This run uses the ASAP7 PDK with modified .lib files. The gates' delay, capacitance and power values were changed, so the results differ from those of the original ASAP7. The other PDK files (.lef, .gds, wire RC) are unchanged.

### src/rtl/board_mem_arbiter.sv
// Board-memory port arbiter: stone writes win outright, scanner reads share the port round-robin,
// and read data is routed back to its scanner through a tag pipeline matched to memory latency.
module board_mem_arbiter #(
    parameter int N_REQ      = 4,
    parameter int COORD_W    = 5,
    parameter int DATA_W     = 2,
    parameter int MEM_LAT    = 1,
    parameter int BOARD_SIZE = 19,
    parameter logic [DATA_W-1:0] OFFBOARD = '1
) (
    input  logic                       clk,
    input  logic                       reset,
    input  logic [N_REQ-1:0]           rd_req,
    input  logic [N_REQ*COORD_W-1:0]   rd_x,
    input  logic [N_REQ*COORD_W-1:0]   rd_y,
    output logic [N_REQ-1:0]           rd_gnt,
    output logic [N_REQ-1:0]           rd_valid,
    output logic [DATA_W-1:0]          rd_data,
    input  logic                       wr_req,
    input  logic [COORD_W-1:0]         wr_x,
    input  logic [COORD_W-1:0]         wr_y,
    input  logic [DATA_W-1:0]          wr_data,
    output logic                       wr_ack,
    output logic                       mem_read,
    output logic                       mem_write,
    output logic [COORD_W-1:0]         mem_x,
    output logic [COORD_W-1:0]         mem_y,
    output logic [DATA_W-1:0]          mem_din,
    input  logic [DATA_W-1:0]          mem_dout
);

    localparam int IDX_W = (N_REQ > 1) ? $clog2(N_REQ) : 1;
    localparam logic [COORD_W-1:0] BOARD_LIM = COORD_W'(BOARD_SIZE);

    // Handshake: a request is sampled every cycle it is high; the grant (or wr_ack) pulses one
    // cycle later together with the memory strobe, and rd_valid follows rd_gnt by MEM_LAT cycles.

    logic [IDX_W-1:0]   ptr;
    logic               sel_found;
    logic [IDX_W-1:0]   sel_idx;
    logic [IDX_W-1:0]   ptr_nxt;
    logic [COORD_W-1:0] sel_x;
    logic [COORD_W-1:0] sel_y;
    logic               rd_on_board;
    logic               wr_on_board;

    logic [MEM_LAT:0]   tag_v;
    logic [MEM_LAT:0]   tag_off;
    logic [IDX_W-1:0]   tag_idx [0:MEM_LAT];

    // Round-robin search: first requester at or after ptr, wrapping modulo N_REQ.
    always_comb begin
        sel_found = 1'b0;
        sel_idx   = '0;
        for (int k = 0; k < N_REQ; k++) begin
            if (!sel_found && rd_req[(int'(ptr) + k) % N_REQ]) begin
                sel_found = 1'b1;
                sel_idx   = IDX_W'((int'(ptr) + k) % N_REQ);
            end
        end
    end

    always_comb begin
        sel_x       = rd_x[int'(sel_idx)*COORD_W +: COORD_W];
        sel_y       = rd_y[int'(sel_idx)*COORD_W +: COORD_W];
        rd_on_board = (sel_x < BOARD_LIM) && (sel_y < BOARD_LIM);
        wr_on_board = (wr_x < BOARD_LIM) && (wr_y < BOARD_LIM);
        ptr_nxt     = (int'(sel_idx) == N_REQ - 1) ? '0 : sel_idx + 1'b1;
    end

    // Issue stage: one memory access per clock, write before read.
    always_ff @(posedge clk) begin
        if (reset) begin
            ptr       <= '0;
            rd_gnt    <= '0;
            wr_ack    <= 1'b0;
            mem_read  <= 1'b0;
            mem_write <= 1'b0;
            mem_x     <= '0;
            mem_y     <= '0;
            mem_din   <= '0;
        end else begin
            rd_gnt    <= '0;
            wr_ack    <= 1'b0;
            mem_read  <= 1'b0;
            mem_write <= 1'b0;
            if (wr_req) begin
                wr_ack <= 1'b1;
                if (wr_on_board) begin
                    mem_write <= 1'b1;
                    mem_x     <= wr_x;
                    mem_y     <= wr_y;
                    mem_din   <= wr_data;
                end
            end else if (sel_found) begin
                rd_gnt <= N_REQ'(1) << sel_idx;
                ptr    <= ptr_nxt;
                if (rd_on_board) begin
                    mem_read <= 1'b1;
                    mem_x    <= sel_x;
                    mem_y    <= sel_y;
                end
            end
        end
    end

    // Tag pipeline: stage 0 lines up with rd_gnt, stage MEM_LAT with mem_dout.
    always_ff @(posedge clk) begin
        if (reset) begin
            tag_v   <= '0;
            tag_off <= '0;
            for (int s = 0; s <= MEM_LAT; s++) begin
                tag_idx[s] <= '0;
            end
        end else begin
            tag_v[0]   <= !wr_req && sel_found;
            tag_off[0] <= !rd_on_board;
            tag_idx[0] <= sel_idx;
            for (int s = 1; s <= MEM_LAT; s++) begin
                tag_v[s]   <= tag_v[s-1];
                tag_off[s] <= tag_off[s-1];
                tag_idx[s] <= tag_idx[s-1];
            end
        end
    end

    assign rd_valid = tag_v[MEM_LAT] ? (N_REQ'(1) << tag_idx[MEM_LAT]) : '0;
    assign rd_data  = !tag_v[MEM_LAT] ? '0 : (tag_off[MEM_LAT] ? OFFBOARD : mem_dout);

endmodule
### config.mk
export PLATFORM = asap7
export DESIGN_NAME = board_mem_arbiter
export DESIGN_NICKNAME = d
export VERILOG_FILES = /design/src/rtl/board_mem_arbiter.sv
export SDC_FILE = /design/constraint.sdc
export NUM_CORES = 1
export LEC_CHECK = 0
export BC_NLDM_LIB_FILES = /design/modified/asap7sc7p5t_AO_RVT_FF_nldm_211120.lib /design/modified/asap7sc7p5t_INVBUF_RVT_FF_nldm_220122.lib /design/modified/asap7sc7p5t_OA_RVT_FF_nldm_211120.lib /design/modified/asap7sc7p5t_SIMPLE_RVT_FF_nldm_211120.lib /design/modified/asap7sc7p5t_SEQ_RVT_FF_nldm_220123.lib
export BUFFER_PORTS_ARGS = -buffer_cell BUFx2_ASAP7_75t_R
export CORE_UTILIZATION = 45
export CORNER = BC
export DETAILED_ROUTE_END_ITERATION = 7
export HOLD_SLACK_MARGIN = 2.0
export PLACE_DENSITY = 0.78
export SLEW_MARGIN = 0
export SYNTH_ARGS = -nofsm -noshare
export SYNTH_HDL_FRONTEND = slang
export SYNTH_SLANG_ARGS = --single-unit
### constraint.sdc
# times in ps, capacitances in fF
create_clock -name clk -period 390 [get_ports clk]
set_clock_uncertainty 20 [all_clocks]
set_input_delay 39 -clock clk [delete_from_list [all_inputs] [get_ports clk]]
set_output_delay 39 -clock clk [all_outputs]
set_load 2 [all_outputs]
### asap7_excerpts/config.mk
# Excerpt of asap7/config.mk
# The design's config.mk overrides what is set with ?=.
export DONT_USE_CELLS          = *x1p*_ASAP7* *xp*_ASAP7*
export DONT_USE_CELLS          += SDF* ICG*
export IO_PLACER_H             ?= M4
export IO_PLACER_V             ?= M5
export PLACE_DENSITY ?= 0.60
export MIN_ROUTING_LAYER       ?= M2
export MIN_CLK_ROUTING_LAYER   ?= M4
export MAX_ROUTING_LAYER       ?= M7
### asap7_excerpts/tech.lef
# Excerpt of asap7/lef/asap7_tech_1x_201209.lef
LAYER M1
  TYPE ROUTING ;
  DIRECTION VERTICAL ;
  PITCH 0.036 ;
  WIDTH 0.018 ;
END M1
LAYER M2
  TYPE ROUTING ;
  DIRECTION HORIZONTAL ;
  WIDTH 0.018 ;
  PITCH 0.045 0.036 ;
END M2
LAYER M3
  TYPE ROUTING ;
  DIRECTION VERTICAL ;
  PITCH 0.036 ;
  WIDTH 0.018 ;
END M3
LAYER M4
  TYPE ROUTING ;
  DIRECTION HORIZONTAL ;
  PITCH 0.048 ;
  WIDTH 0.024 ;
END M4
LAYER M5
  TYPE ROUTING ;
  DIRECTION VERTICAL ;
  PITCH 0.048 ;
  WIDTH 0.024 ;
END M5
LAYER M6
  TYPE ROUTING ;
  DIRECTION HORIZONTAL ;
  PITCH 0.064 ;
  WIDTH 0.032 ;
END M6
LAYER M7
  TYPE ROUTING ;
  DIRECTION VERTICAL ;
  PITCH 0.064 ;
  WIDTH 0.032 ;
  TYPE ROUTING ;
  DIRECTION VERTICAL ;
END M7
# Excerpt of asap7/lef/asap7sc7p5t_28_R_1x_220121a.lef
SITE asap7sc7p5t
  CLASS CORE ;
  SIZE 0.054 BY 0.270 ;
END asap7sc7p5t
### asap7_excerpts/setRC.tcl
# Excerpt of asap7/setRC.tcl
# kohm/um and fF/um, for estimates until the routed wires are extracted.
set_layer_rc -layer M2 -resistance 4.62311E-02 -capacitance 1.84542E-01
set_layer_rc -layer M3 -resistance 3.63251E-02 -capacitance 1.53955E-01
set_layer_rc -layer M4 -resistance 2.03083E-02 -capacitance 1.89434E-01
set_layer_rc -layer M5 -resistance 1.93005E-02 -capacitance 1.71593E-01
set_layer_rc -layer M6 -resistance 1.18619E-02 -capacitance 1.76146E-01
set_layer_rc -layer M7 -resistance 1.25311E-02 -capacitance 1.47030E-01
set_wire_rc -signal -resistance 3.23151E-02 -capacitance 1.73323E-01
set_wire_rc -clock -resistance 5.13971E-02 -capacitance 1.44549E-01
### asap7_excerpts/modified/cells.lib
/* Modified .lib (not the original ASAP7 values) */
/* An excerpt, not the whole library; the values are the modified ones that the flow read. It holds,
   for a selection of cell families, the type with the most instances after synthesis of run 1. It
   also covers part of the worst setup path after layout of run 1. Some of that path's arcs have
   their delay table, with only the index points near the path's slews and loads. Where several
   tables fit an arc's edges, the slowest sets its delay; tables that set no delay on this path are
   left out. The other tables are samples, cut to their first index points. All files have the units
   and conditions of the first. Everything else is left out. */
/* /design/modified/asap7sc7p5t_AO_RVT_FF_nldm_211120.lib (modified) */
library (asap7sc7p5t_AO_RVT_FF_nldm_211120) {
  delay_model : table_lookup;
  capacitive_load_unit (1,ff);
  leakage_power_unit : "1pW";
  time_unit : "1ps";
  voltage_unit : "1V";
  nom_voltage : 0.77;
  lu_table_template (delay_template_7x7_x1) {
    variable_1 : input_net_transition;
    variable_2 : total_output_net_capacitance;
  }
  power_lut_template (power_template_7x7_x1) {
    variable_1 : input_transition_time;
    variable_2 : total_output_net_capacitance;
  }
  cell (AO21x1_ASAP7_75t_R) {
    area : 0.08748;
    leakage_power () {
      value : 141.886;
    }
    pin (Y) {
      direction : output;
      function : "(A1 * A2) + (B)";
      internal_power () {
        related_pin : "B";
        when : "(!A1 * !A2)";
        rise_power (power_template_7x7_x1) {
          index_1 ("5, 10");
          index_2 ("0.72, 1.44, 2.88");
          values ( \
            "0.115844, 0.121293, 0.12602", \
            "0.110281, 0.114766, 0.119658" \
          );
        }
      }
    }
    pin (A1) {
      direction : input;
      capacitance : 0.638608;
    }
    pin (A2) {
      direction : input;
      capacitance : 0.653198;
    }
    pin (B) {
      direction : input;
      capacitance : 0.653497;
    }
  }
  cell (AO221x2_ASAP7_75t_R) {
    area : 0.16038;
    pin (Y) {
      direction : output;
      function : "(A1 * A2) + (B1 * B2) + (C)";
      timing () {
        related_pin : "A1";
        timing_sense : positive_unate;
        timing_type : combinational;
        when : "(A2 * !B1 * !B2 * !C)";
        cell_rise (delay_template_7x7_x1) {
          index_1 ("40, 80");
          index_2 ("1.44, 2.88");
          values ( \
            "46.8154, 50.8076", \
            "58.4601, 62.5906" \
          );
        }
      }
    }
    pin (A1) {
      direction : input;
      capacitance : 0.539662;
    }
    pin (A2) {
      direction : input;
      capacitance : 0.504112;
    }
    pin (B1) {
      direction : input;
      capacitance : 0.587748;
    }
    pin (B2) {
      direction : input;
      capacitance : 0.553245;
    }
    pin (C) {
      direction : input;
      capacitance : 0.550018;
    }
  }
}
/* /design/modified/asap7sc7p5t_INVBUF_RVT_FF_nldm_220122.lib (modified) */
library (asap7sc7p5t_INVBUF_RVT_FF_nldm_211120) {
  lu_table_template (delay_template_7x7_x1) {
    variable_1 : input_net_transition;
    variable_2 : total_output_net_capacitance;
  }
  cell (BUFx6f_ASAP7_75t_R) {
    area : 0.1458;
    leakage_power () {
      value : 474.893;
    }
    pin (Y) {
      direction : output;
      function : "A";
      timing () {
        related_pin : "A";
        timing_sense : positive_unate;
        timing_type : combinational;
        cell_fall (delay_template_7x7_x1) {
          index_1 ("20, 40, 80");
          index_2 ("2.88, 5.76, 11.52, 23.04");
          values ( \
            "20.5508, 22.6059, 25.9938, 32.0555", \
            "26.0684, 28.2375, 31.7825, 37.975", \
            "33.8079, 36.1666, 39.9791, 46.3882" \
          );
        }
      }
    }
    pin (A) {
      direction : input;
      capacitance : 1.45314;
    }
  }
  cell (INVx1_ASAP7_75t_R) {
    area : 0.04374;
    leakage_power () {
      value : 32.6162;
    }
    pin (Y) {
      direction : output;
      function : "!A";
      timing () {
        related_pin : "A";
        timing_sense : negative_unate;
        timing_type : combinational;
        cell_rise (delay_template_7x7_x1) {
          index_1 ("5, 10, 20");
          index_2 ("0.72, 1.44");
          values ( \
            "6.38359, 8.81087", \
            "8.20021, 10.8778", \
            "10.7711, 14.3277" \
          );
        }
      }
    }
    pin (A) {
      direction : input;
      capacitance : 0.779436;
    }
  }
}
/* /design/modified/asap7sc7p5t_OA_RVT_FF_nldm_211120.lib (modified) */
library (asap7sc7p5t_OA_RVT_FF_nldm_211120) {
  lu_table_template (delay_template_7x7_x1) {
    variable_1 : input_net_transition;
    variable_2 : total_output_net_capacitance;
  }
  cell (OA21x2_ASAP7_75t_R) {
    area : 0.10206;
    leakage_power () {
      value : 138.52;
    }
    pin (Y) {
      direction : output;
      function : "(A1 * B) + (A2 * B)";
      timing () {
        related_pin : "B";
        timing_sense : positive_unate;
        timing_type : combinational;
        when : "(A1 * !A2)";
        cell_rise (delay_template_7x7_x1) {
          index_1 ("5, 10, 20, 40");
          index_2 ("1.44, 2.88, 5.76, 11.52");
          values ( \
            "19.6269, 22.7135, 28.0117, 37.6391", \
            "20.7378, 23.8225, 29.1211, 38.7561", \
            "22.9072, 25.9875, 31.2904, 40.925", \
            "26.2727, 29.4334, 34.8152, 44.5516" \
          );
        }
      }
    }
    pin (A1) {
      direction : input;
      capacitance : 0.766763;
    }
    pin (A2) {
      direction : input;
      capacitance : 0.804128;
    }
    pin (B) {
      direction : input;
      capacitance : 0.789038;
    }
  }
}
/* /design/modified/asap7sc7p5t_SIMPLE_RVT_FF_nldm_211120.lib (modified) */
library (asap7sc7p5t_SIMPLE_RVT_FF_nldm_250407) {
  lu_table_template (delay_template_7x7) {
    variable_1 : input_net_transition;
    variable_2 : total_output_net_capacitance;
  }
  power_lut_template (power_template_7x7) {
    variable_1 : input_transition_time;
    variable_2 : total_output_net_capacitance;
  }
  cell (AND2x2_ASAP7_75t_R) {
    area : 0.08748;
    cell_leakage_power : 110.581;
    leakage_power () {
      value : 110.581;
    }
    pin (Y) {
      direction : output;
      function : "(A * B)";
      timing () {
        related_pin : "B";
        timing_sense : positive_unate;
        timing_type : combinational;
        cell_rise (delay_template_7x7) {
          index_1 ("10, 20");
          index_2 ("1.44, 2.88");
          values ( \
            "21.4499, 24.8006", \
            "25.0232, 28.3721" \
          );
        }
      }
      internal_power () {
        related_pin : "B";
        rise_power (power_template_7x7) {
          index_1 ("5, 10, 20");
          index_2 ("1.44, 2.88, 5.76");
          values ( \
            "0.398457, 0.411763, 0.42457", \
            "0.392432, 0.404063, 0.418166", \
            "0.38485, 0.392044, 0.40715" \
          );
        }
      }
    }
    pin (A) {
      direction : input;
      capacitance : 0.542906;
    }
    pin (B) {
      direction : input;
      capacitance : 0.553931;
    }
  }
  cell (NAND2x1_ASAP7_75t_R) {
    area : 0.08748;
    cell_leakage_power : 73.753;
    leakage_power () {
      value : 73.753;
    }
    pin (Y) {
      direction : output;
      function : "(!A) + (!B)";
      timing () {
        related_pin : "A";
        timing_sense : negative_unate;
        timing_type : combinational;
        cell_rise (delay_template_7x7) {
          index_1 ("5, 10");
          index_2 ("0.72, 1.44");
          values ( \
            "9.30593, 11.7086", \
            "11.2728, 13.6898" \
          );
        }
      }
    }
    pin (A) {
      direction : input;
      capacitance : 1.04661;
    }
    pin (B) {
      direction : input;
      capacitance : 1.04813;
    }
  }
  cell (NOR2x1_ASAP7_75t_R) {
    area : 0.08748;
    cell_leakage_power : 60.0935;
    leakage_power () {
      value : 60.0935;
    }
    pin (Y) {
      direction : output;
      function : "(!A * !B)";
      timing () {
        related_pin : "A";
        timing_sense : negative_unate;
        timing_type : combinational;
        cell_rise (delay_template_7x7) {
          index_1 ("5, 10, 20");
          index_2 ("0.72, 1.44");
          values ( \
            "10.5712, 13.5144", \
            "12.47, 15.5072", \
            "14.9163, 18.5374" \
          );
        }
      }
    }
    pin (A) {
      direction : input;
      capacitance : 1.1766;
    }
    pin (B) {
      direction : input;
      capacitance : 1.19253;
    }
  }
  cell (OR2x2_ASAP7_75t_R) {
    area : 0.08748;
    cell_leakage_power : 151.655;
    leakage_power () {
      value : 151.655;
    }
    pin (Y) {
      direction : output;
      function : "(A) + (B)";
    }
    pin (A) {
      direction : input;
      capacitance : 0.608566;
    }
    pin (B) {
      direction : input;
      capacitance : 0.606365;
    }
  }
  cell (OR3x1_ASAP7_75t_R) {
    area : 0.08748;
    pin (Y) {
      direction : output;
      function : "(A) + (B) + (C)";
      timing () {
        related_pin : "B";
        timing_sense : positive_unate;
        timing_type : combinational;
        cell_rise (delay_template_7x7) {
          index_1 ("5, 10");
          index_2 ("0.72, 1.44, 2.88");
          values ( \
            "14.5463, 17.4385, 22.8761", \
            "16.5902, 19.4854, 24.9238" \
          );
        }
      }
    }
    pin (A) {
      direction : input;
      capacitance : 0.692917;
    }
    pin (B) {
      direction : input;
      capacitance : 0.649978;
    }
    pin (C) {
      direction : input;
      capacitance : 0.685044;
    }
  }
  cell (XNOR2x2_ASAP7_75t_R) {
    area : 0.16038;
    cell_leakage_power : 140.472;
    leakage_power () {
      value : 140.472;
    }
    pin (Y) {
      direction : output;
      function : "(A * B) + (!A * !B)";
      timing () {
        related_pin : "A";
        timing_sense : non_unate;
        timing_type : combinational;
        cell_rise (delay_template_7x7) {
          index_1 ("5, 10, 20");
          index_2 ("1.44, 2.88");
          values ( \
            "24.2603, 26.9132", \
            "25.6121, 28.2713", \
            "27.9781, 30.6339" \
          );
        }
      }
    }
    pin (A) {
      direction : input;
      capacitance : 1.14717;
    }
    pin (B) {
      direction : input;
      capacitance : 1.0752;
    }
  }
}
/* /design/modified/asap7sc7p5t_SEQ_RVT_FF_nldm_220123.lib (modified) */
library (asap7sc7p5t_SEQ_RVT_FF_nldm_220123) {
  lu_table_template (delay_template_7x7) {
    variable_1 : input_net_transition;
    variable_2 : total_output_net_capacitance;
  }
  power_lut_template (passive_power_template_7x1) {
    variable_1 : input_transition_time;
  }
  cell (DFFHQNx1_ASAP7_75t_R) {
    area : 0.2916;
    leakage_power () {
      value : 128.093;
    }
    pin (QN) {
      direction : output;
      function : "IQN";
      timing () {
        related_pin : "CLK";
        timing_sense : non_unate;
        timing_type : rising_edge;
        cell_rise (delay_template_7x7) {
          index_1 ("20, 40, 80");
          index_2 ("1.44, 2.88, 5.76");
          values ( \
            "59.364, 67.2058, 80.3359", \
            "64.7091, 72.5482, 85.6767", \
            "71.6553, 79.4959, 92.6264" \
          );
        }
      }
    }
    pin (CLK) {
      direction : input;
      capacitance : 0.595091;
      internal_power () {
        when : "(!D * !QN)";
        fall_power (passive_power_template_7x1) {
          index_1 ("5, 10");
          values ( \
            "0.510957, 0.506832" \
          );
        }
      }
    }
    pin (D) {
      direction : input;
      capacitance : 0.708339;
    }
    ff (IQN,IQNN) {
      clocked_on : "CLK";
      next_state : "!D";
    }
  }
}
Results with the modified .lib:
# After elaboration in Yosys (flattened, before gate mapping)
# Memories as Yosys holds them, arrays and structs flattened.
# Cells that the tools add are included.
[op_classes]
reduce_logical = 21
n_lt_le_gt_ge = 8
n_mux = 39
n_addsub = 4
n_eq_ne = 2
n_shift = 4
bitwise_logic = 7
mul = 1
[op_table]
columns = ["op", "count"]
rows = [
  ["2-to-1 mux 5 bit", 8],
  ["indexed part select 20 x 32 -> 5 bit", 1],
  ["less-than comparator 5 bit, second input constant", 4],
  ["indexed part select 20 x 6 -> 5 bit", 1],
  ["2-to-1 mux 2 bit", 9],
  ["2-to-1 mux 1 bit", 17],
  ["less-than comparator 3 x 4 -> 1 bit, second input constant", 3],
  ["binary-select mux 1 bit (select 2 bit)", 4],
  ["OR reduction 2 bit", 4],
  ["left shift 1 x 2 -> 4 bit, first input constant", 2],
  ["logical AND 1 bit", 6],
  ["zero test 1 bit", 5],
  ["multiplier 2 x 3 -> 5 bit, second input constant", 1],
  ["adder 2 x 1 -> 2 bit, second input constant", 2],
  ["adder 2 bit, second input constant", 2],
  ["2-to-1 mux 4 bit", 1],
  ["AND reduction 2 bit", 2],
  ["nonzero test 2 bit", 2],
  ["bitwise AND 1 bit, first input constant", 3],
  ["less-than comparator 2 x 3 -> 1 bit, second input constant", 1],
  ["AND reduction 3 bit", 1],
  ["OR reduction 3 bit", 1],
  ["equality test 2 x 1 -> 1 bit, second input constant", 1],
  ["inequality test 2 x 1 -> 1 bit, second input constant", 1],
  ["other kinds (2)", 4],
]
[word_totals]
elab_cells = 97
out_inout_bits = 25
ram_bits = 4
inputBits = 61
n_memories = 1
register_bits = 25
[memory_table]
columns = ["memory", "depth", "word_bits", "read_ports", "rd_clocked_by_memory_dff", "wr", "line_no", "text"]
rows = [
  ["tag_idx", 2, 2, 2, 0, 2, "49", "logic [IDX_W-1:0] tag_idx [0:MEM_LAT];"],
]

# Logic depth before layout (Yosys ltp)
# Gate-level depths: netlist of run 1.
[logic_depth]
depth_word = 21
ltp_mapped = 11
ltp_nobuf = 9

# Worst setup path before layout of run 1
# Ideal clock, no wire load.
[synth_path]
kind = "register to register"
startpoint = "register ptr[1]"
endpoint = "register mem_x[4]"
path_slack_ps = -17.1
path_buffers = 2
path_stages_with_launch = 12
t_arrival_ps = 370.7
synth_period_minus_slack_ps = 407.1
setup_time_ps = 16.4
required_ps = 353.6
cell_sequence = "DFFHQNx1 > OAI21x1 > AO221x2 > OA21x2 > BUFx4f > AND2x2 > OA22x2 > AO222x2 > AOI221x1 > BUFx3 > OA211x2 > AOI211x1"
[synth_via]
elab_chain_cells = 18
word_cells_on_any_way = 40
classes_between = "3 x add/sub; 1 x mul; 2 x order compare; 2 x shift; 22 x mux; 10 x reduce/logical"
[synth_rtl]
columns = ["element", "line_no", "text"]
rows = [
  ["from (decl)", "38", "logic [IDX_W-1:0] ptr;"],
  ["from (signal assigned)", "97", "ptr <= ptr_nxt;"],
  ["adder 2 x 1 -> 2 bit or binary-select mux 1 bit (select 2 bit) (tied branches)", "56, 58", ""],
  ["binary-select mux 1 bit (select 2 bit) or 2-to-1 mux 1 bit (tied branches)", "56", "if (!sel_found && rd_req[(int'(ptr) + k) % N_REQ]) begin"],
  ["2-to-1 mux 1 bit (implied by the code)", "56", ""],
  ["2-to-1 mux 1 bit (implied by the code) or zero test 1 bit (tied branches)", "56", ""],
  ["logical AND 1 bit", "56", ""],
  ["2-to-1 mux 1 bit", "56", ""],
  ["zero test 1 bit", "56", ""],
  ["logical AND 1 bit", "56", ""],
  ["[2 not listed]", "-", ""],
  ["logical AND 1 bit", "56", ""],
  ["2-to-1 mux 2 bit", "56", ""],
  ["multiplier 2 x 3 -> 5 bit", "64, 65", ""],
  ["indexed part select 20 x 32 -> 5 bit or indexed part select 20 x 6 -> 5 bit (tied branches)", "64, 65", ""],
  ["less-than comparator 5 bit", "66", "rd_on_board = (sel_x < BOARD_LIM) && (sel_y < BOARD_LIM);"],
  ["logical AND 1 bit", "66", ""],
  ["nonzero test 2 bit (no source line)", "-", ""],
  ["AND reduction 3 bit (no source line)", "-", ""],
  ["to (signal assigned)", "91", "mem_x <= wr_x;"],
  ["to (signal assigned)", "100", "mem_x <= sel_x;"],
  ["to (decl)", "26", "output logic [COORD_W-1:0] mem_x,"],
]
# Parallel ways exist; a longest one is shown, timed or not. The select of a mux whose other input is x is not followed.
# A chain may end at the register's enable or synchronous reset.

# Worst setup path after layout of run 1
[layout_path]
startpoint = "register ptr[0]"
endpoint = "register mem_x[4]"
# Same word-level chain as after synthesis.

# Use of the excerpt's cells after synthesis of run 1
[synth_cells_by_type]
columns = ["cell", "count", "total_area_um2"]
rows = [
  ["AO21x1", 33, 2.887],
  ["INVx1", 30, 1.312],
  ["DFFHQNx1", 29, 8.456],
  ["AND2x2", 18, 1.575],
  ["NOR2x1", 15, 1.312],
  ["OA21x2", 10, 1.021],
  ["NAND2x1", 9, 0.787],
  ["BUFx6f", 4, 0.583],
  ["OR2x2", 3, 0.262],
  ["OR3x1", 3, 0.262],
  ["AO221x2", 1, 0.160],
  ["XNOR2x2", 1, 0.160],
  ["other types (16)", 59, 7.596],
  ["total", 215, 26.375],
]

# Cell delays on the worst setup path of the routed design of run 1
# Extracted parasitics: loads include the wires, and delays are computed at the effective capacitance, not at the whole load.
[layout_path_start]
kind = "register to register"
launch_clock_arrival_ps = 49.3
[layout_path_arcs]
columns = ["cell", "pins", "edge_in_out", "input_wire_delay_ps", "in_slew_ps", "fanout", "load_cap_fF", "arc_delay_ps", "out_arrival_ps"]
rows = [
  ["DFFHQNx1", "CLK->QN", "rise->rise", 0.0, 30.1, 5, 3.74, 73.7, 123.0],
  ["AO221x2", "A1->Y", "rise->rise", 0.3, 45.2, 2, 2.64, 51.6, 174.9],
  ["OA21x2", "B->Y", "rise->rise", 0.2, 20.7, 10, 8.27, 35.3, 210.3],
  ["BUFx3", "A->Y", "rise->rise", 0.8, 36.0, 6, 4.54, 27.4, 238.5],
  ["AND2x2", "B->Y", "rise->rise", 0.3, 16.7, 1, 0.68, 22.1, 260.9],
  ["OR3x1", "B->Y", "rise->rise", 0.0, 8.4, 1, 0.85, 16.4, 277.4],
  ["OA21x2", "B->Y", "rise->rise", 0.1, 10.6, 2, 2.46, 22.9, 300.3],
  ["AOI221x1", "A2->Y", "rise->fall", 0.5, 14.5, 2, 3.96, 38.0, 338.7],
  ["BUFx6f", "A->Y", "fall->fall", 0.3, 65.0, 10, 8.68, 34.7, 373.7],
  ["OA211x2", "A1->Y", "fall->fall", 0.6, 16.7, 1, 1.22, 29.5, 403.9],
  ["AOI211x1", "C->Y", "fall->rise", 0.1, 12.7, 1, 0.83, 15.2, 419.2],
]
[layout_path_end]
t_arrival_ps = 419.3
required_ps = 403.1
path_slack_ps = -16.2

Results with the modified .lib:
==> impl_metrics.tcl, run 1 <==
set metrics [dict create \
    worstHoldStart "reset" \
    critPathLaunchType "register" \
    status "complete, but fails checks" \
    nNetsFinal 381 \
    finalSetupViolations 10 \
    worstPathArrival_ps 419 \
    cts_sinks 29 \
    grt_max_degree 18 \
    max_stage_delay_ps 74 \
    syn_nets 276 \
    slew_viol_final 0 \
    clockRootBuffer "BUFx2" \
    rrSetupSlack_ps -16 \
    reg2reg_depth 10 \
    syn-instance-count 215 \
    die_h_um 9.66 \
    drt_iter0_drc 43 \
    hpwlAfterDp_um 484 \
    clk_latency_ps 49 \
    cts.path.max_buffers 2 \
    htreeDepth 2 \
    syn2layout_area_growth_pct 36.7 \
    cts_tree "done" \
    io_buffers 85 \
    violations "negative setup slack" \
    min_path_type "input port to register" \
    yosysTopAreaCellShare_pct 32.1 \
    p_leak_uw 0.0287 \
    grt_pass1_wl_um 951 \
    ys_warn_count 1 \
    finalCritPeriodShare_pct 104 \
    grt-ovfl-total 0 \
    start_util_pct 45.8 \
    synth_most_common_cell "AO21x1" \
    clock.fmax_ghz 2.46 \
    setup_tns_ps -144 \
    drc 0 \
    synth.distinct_cells 28 \
    io_pins 86 \
    path_buf_inv 2 \
    holdPathStages 2 \
    cpMaxStageDelayCell "DFFHQNx1" \
    powerDensity_mw_per_mm2 8730 \
    ys_seq_area_share_pct 32.1 \
    multi_input_area_um2 15.6 \
    regArea_um2 8.47 \
    synth_commonest_cells "AO21x1 (33), INVx1 (30), DFFHQNx1 (29)" \
    fill_cells 319 \
    cts_setup_buffers 0 \
    die_w_um 9.66 \
    crit_path_frequent_cell "OA21x2" \
    ant_nets 0 \
    cts_buffers 5 \
    wl_per_cell_um 1.55 \
    rows 28 \
    drv_cap 0 \
    grt_pass1_vias 2365 \
    yosysTopAreaCell "DFFHQNx1" \
    first_pass_iters 2 \
    rsz0062_at_grt "yes" \
    r2r-end "mem_x[4]" \
    r2r-start "ptr[0]" \
    synth_area_um2 26.4 \
    required_ps 403 \
    crit_family "compound AO/OA/AOI/OAI gates" \
    clkTransAtPathRegs_ps 30 \
    slew_headroom_pct 64.1 \
    vias_per_cell 5.99 \
    max_slew.worst_pin.slew_ps 115 \
    ys.flop_type "DFFHQNx1" \
    wirelength_um 585 \
    yosys_register_bits 29 \
    pre_cts_ws_ps -12.1 \
    ir_drop_uv 1940 \
    n_antenna_cell 0 \
    finalWeightedCongestion 0.534 \
    crit_path_max_fanout 10 \
    die_area_um2 93.2 \
    fin_crit_ps 406 \
    grt_use_total_pct 8.16 \
    core_region_area_um2 57.6 \
    min_to "mem_y[0]" \
    drive_above_1_share_pct 53.9 \
    synthArstFlopShare_pct 0 \
    hold_viol_final 0 \
    worstSetupPathType "register to register" \
    synth_area_leaders "DFFHQNx1 (32%), AO21x1 (11%), AOI211x1 (6.6%)" \
    path_cells "AO221x2 > OA21x2 > BUFx3 > AND2x2 > OR3x1 > OA21x2 > AOI221x1 > BUFx6f > OA211x2 > AOI211x1" \
    fin_ws_ps -16.2 \
    crit_path_end_kind "register" \
    num_vias 2259 \
    final_util_pct 62.6 \
    synth_area_per_cell_um2 0.123 \
]
## stage by stage
stage	hold slack [ps]	std cells	total power [µW]	instance area, µm²
3_5_place_dp	32.5	364	251	35.0
6_report	3.49	377	315	36.0
4_1_cts	3.25	376	316	36.0
2_1_floorplan	31.6	215	209	26.5
3_3_place_gp	32.2	364	250	35.0
5_1_grt	2.32	377	327	36.0
## cells by family (layout without fill, tap and decap cells)
family          after synthesis  in the layout  share of synthesized area [%]
compound gates               84             86                           37.1
xor+xnor                      1              1                          0.608
flops                        29             29                           32.1
buf+inv                      42            146                           9.95
simple gates                 59             59                           20.2
## how the worst max path moves through the flow
stage	cells past startpoint	slack, ps	start	end
after floorplan	11	-9	ptr[1]	mem_x[4]
after global placement	10	-7	ptr[1]	mem_x[4]
after detailed placement	10	-12	ptr[1]	mem_y[4]
after CTS	11	-15	ptr[1]	mem_x[4]
after global routing	10	-24	ptr[1]	mem_x[2]
final	10	-16	ptr[0]	mem_x[4]
## state kept, by name, indices dropped and copies added, names as in the netlist
signal	cells
mem_y	5
mem_x	5
mem_read	1
tag_off	2
tag_v	2
mem_din	2
rd_gnt	4
mem_write	1
wr_ack	1
tag_idx	4
ptr	2
## timing repair
action | in CTS | in global routing
hold buffers | 2 | 1
hold endpoints to repair | 1 | 1
pin swaps | 5 | 3
endpoints found under the setup margin | 10 | 10
gates resized for setup | 0 | 0
gates cloned | 2 | 0
## metal layers
layer  routed length, µm  track usage [%]  vias up
M1                     -                -      949
M2                   196             15.0     1121
M3                   265             15.9      138
M4                    72             4.81       51
M5                    51             4.54        0
M6                     0                0        0
M7                     0                0        -
## power by group
group | internal (µW) | switching (µW) | total (µW)
registers | 91.5 | 8.24 | 99.7
logic | 71.5 | 78.5 | 150
clock network | 20.1 | 44.8 | 64.9
total | 183 | 132 | 315
## cells in the final DEF (no fill, tap or decap), types with 7 or more instances in the layout
cell	Yosys	routed
AND3x1	8	8
OAI21x1	7	8
BUFx2	2	94
DFFHQNx1	29	28
AO21x1	33	33
NOR2x1	15	15
NAND2x1	9	9
OA22x2	8	8
BUFx3	2	14
OA211x2	7	7
AND2x2	18	17
AOI211x1	10	10
OA21x2	10	11
INVx1	30	30
## cell type report
class                           count  share of cell area [%]
Timing Repair Buffer              107                    23.2
Clock buffer                        7                    1.54
Clock inverter                      1                   0.202
Inverter                           31                    3.80
Sequential cell                    29                    23.5
Tap cell                           56                    4.53
Multi-Input combinational cell    146                    43.2
(Power assumes the default switching activity.)
==> run 2: changes to the inputs <==
- CORE_UTILIZATION: 45 -> 53
- CTS_CLUSTER_SIZE: unset -> 10
- PLACE_DENSITY: 0.78 -> 0.86
- clock period: 390 -> 501 ps (I/O delays scaled with it)
Results with the modified .lib:
==> run 2 against run 1 <==
Against the previous run: the flow now finishes without violations; core utilization is 7.9 points higher; count of clock-buffer cells in the layout down 1; register-to-register slack gained 76 ps; critical path type unchanged; largest cell class unchanged; largest power group unchanged.
==> impl_metrics.tcl, run 2 (same netlist as run 1, synthesis figures left out) <==
set metrics [dict create \
    num_vias 2189 \
    clockRootBuffer "BUFx2" \
    wl_per_cell_um 1.61 \
    cts_setup_buffers 0 \
    die_area_um2 82.0 \
    wl_m4_um 66 \
    clk_latency_ps 47 \
    ir_drop_uv 1690 \
    r2r-start "ptr[1]" \
    syn2layout_area_growth_pct 26.7 \
    crit_path_max_fanout 24 \
    timing.hold.ws_ps 10.4 \
    rsz0062_at_grt "no" \
    grt_pass1_vias 2220 \
    io_pins 86 \
    cts.path.max_buffers 2 \
    startpoint "ptr[1]" \
    cts-resized-gates 0 \
    fin_crit_ps 441 \
    drv_cap 0 \
    cts_sinks 29 \
    hpwlAfterDp_um 470 \
    finalCritPeriodShare_pct 88.1 \
    worstSetupPathType "register to register" \
    drive_above_1_share_pct 50.3 \
    die_h_um 9.05 \
    slew_headroom_pct 60.7 \
    clkTransAtPathRegs_ps 28 \
    hold_viol_final 0 \
    finalSetupViolations 0 \
    cts_tree "done" \
    drt_iter0_drc 53 \
    cts-hold-fix-buffers 0 \
    htreeDepth 2 \
    clock.fmax_ghz 2.27 \
    setup_tns_ps 0 \
    grt_pass1_wl_um 935 \
    vias_per_cell 6.29 \
    crit_path_end_kind "register" \
    cts_buffers 5 \
    powerDensity_mw_per_mm2 6750 \
    max_slew.worst_pin.slew_ps 126 \
    ant_nets 0 \
    first_pass_iters 2 \
    start_util_pct 55.7 \
    die_w_um 9.05 \
    nNetsFinal 358 \
    slew_viol_final 0 \
    final_common_cell "BUFx2" \
    drc 0 \
    wirelength_um 561 \
    n_antenna_cell 0 \
    core_region_area_um2 47.4 \
    wl_m3_um 274 \
    grt_use_total_pct 9.17 \
    finalWeightedCongestion 0.515 \
    m2_length_um 166 \
    mostFrequentLayoutCells "BUFx2 (91), AO21x1 (33), INVx1 (30)" \
    io_buffers 85 \
    min_path_type "input port to register" \
    top_regs "mem_x (5), mem_y (5)" \
    rows 25 \
    critPathLaunchType "register" \
    required_ps 514 \
    status "finished clean" \
    grt_max_degree 25 \
    worstPathArrival_ps 454 \
    grt-ovfl-total 0 \
    p_leak_uw 0.0248 \
    worstHoldStart "wr_x[4]" \
]
## run 2: changes by cell type in the layout (fill, tap and decap cells not counted)
cell      change
AND2x2        +1
INVx2         +2
DFFHQNx1      +1
AND2x4        -1
INVx3         -1
OAI21x1       -1
BUFx3        -13
BUFx4f        -1
DFFHQNx2      -1
BUFx2         -3
BUFx6f        -5
OA21x2        -1
## run 2: critical path, cell delays in order (launching register included)
cell and delay, ps:
DFFHQNx1 82, OAI21x1 16, AO221x2 43, OA21x2 44, AND2x2 35, OA22x2 26
AO222x2 46, AOI221x1 32, NOR2x2 52, AOI211x1 23
## run 2: path summary, 6_finish.rpt
path,slack (ps),cells past startpoint,to
worst max-delay path,60,9,mem_y[3]
worst min-delay path,10,3,mem_write
worst max register to register,60,9,mem_y[3]
worst min register to register,31,1,tag_v[1]
## run 2: cell type report
class	count	area [µm²]
clock buffers	6	0.437
clock inverters	2	0.117
fillers	268	14.0
inverters	31	1.37
multi-input cells	144	15.3
flip-flops and latches	29	8.46
well taps	50	1.46
repair buffers	86	6.28
## run 2: per-layer routing
metal	GRT usage, %	vias up	share of wire (%)
M1	-	899	-
M2	16.5	1068	30
M3	18.8	163	49
M4	3.98	59	12
M5	5.57	0	9.4
M6	0	0	0
M7	0	-	0
## run 2: through the flow
step                power [µW]  cells  area [µm²]  setup slack, ps  util (%)
finish                     225    348        33.4             59.6      70.5
global route               234    348        33.4             45.2      70.5
CTS                        226    348        33.4             63.4      70.5
detailed placement         181    340        32.9             62.2      69.4
global placement           180    340        32.9             67.7      69.4
floorplan                  162    215        26.4             93.9         -
## run 2: power breakdown
part | leakage [µW] | switching, µW | internal (µW)
clock | 0.000540 | 33.7 | 12.5
combinational | 0.0202 | 56.4 | 44.9
sequential | 0.00399 | 6.82 | 71.1
total | 0.0248 | 96.9 | 128
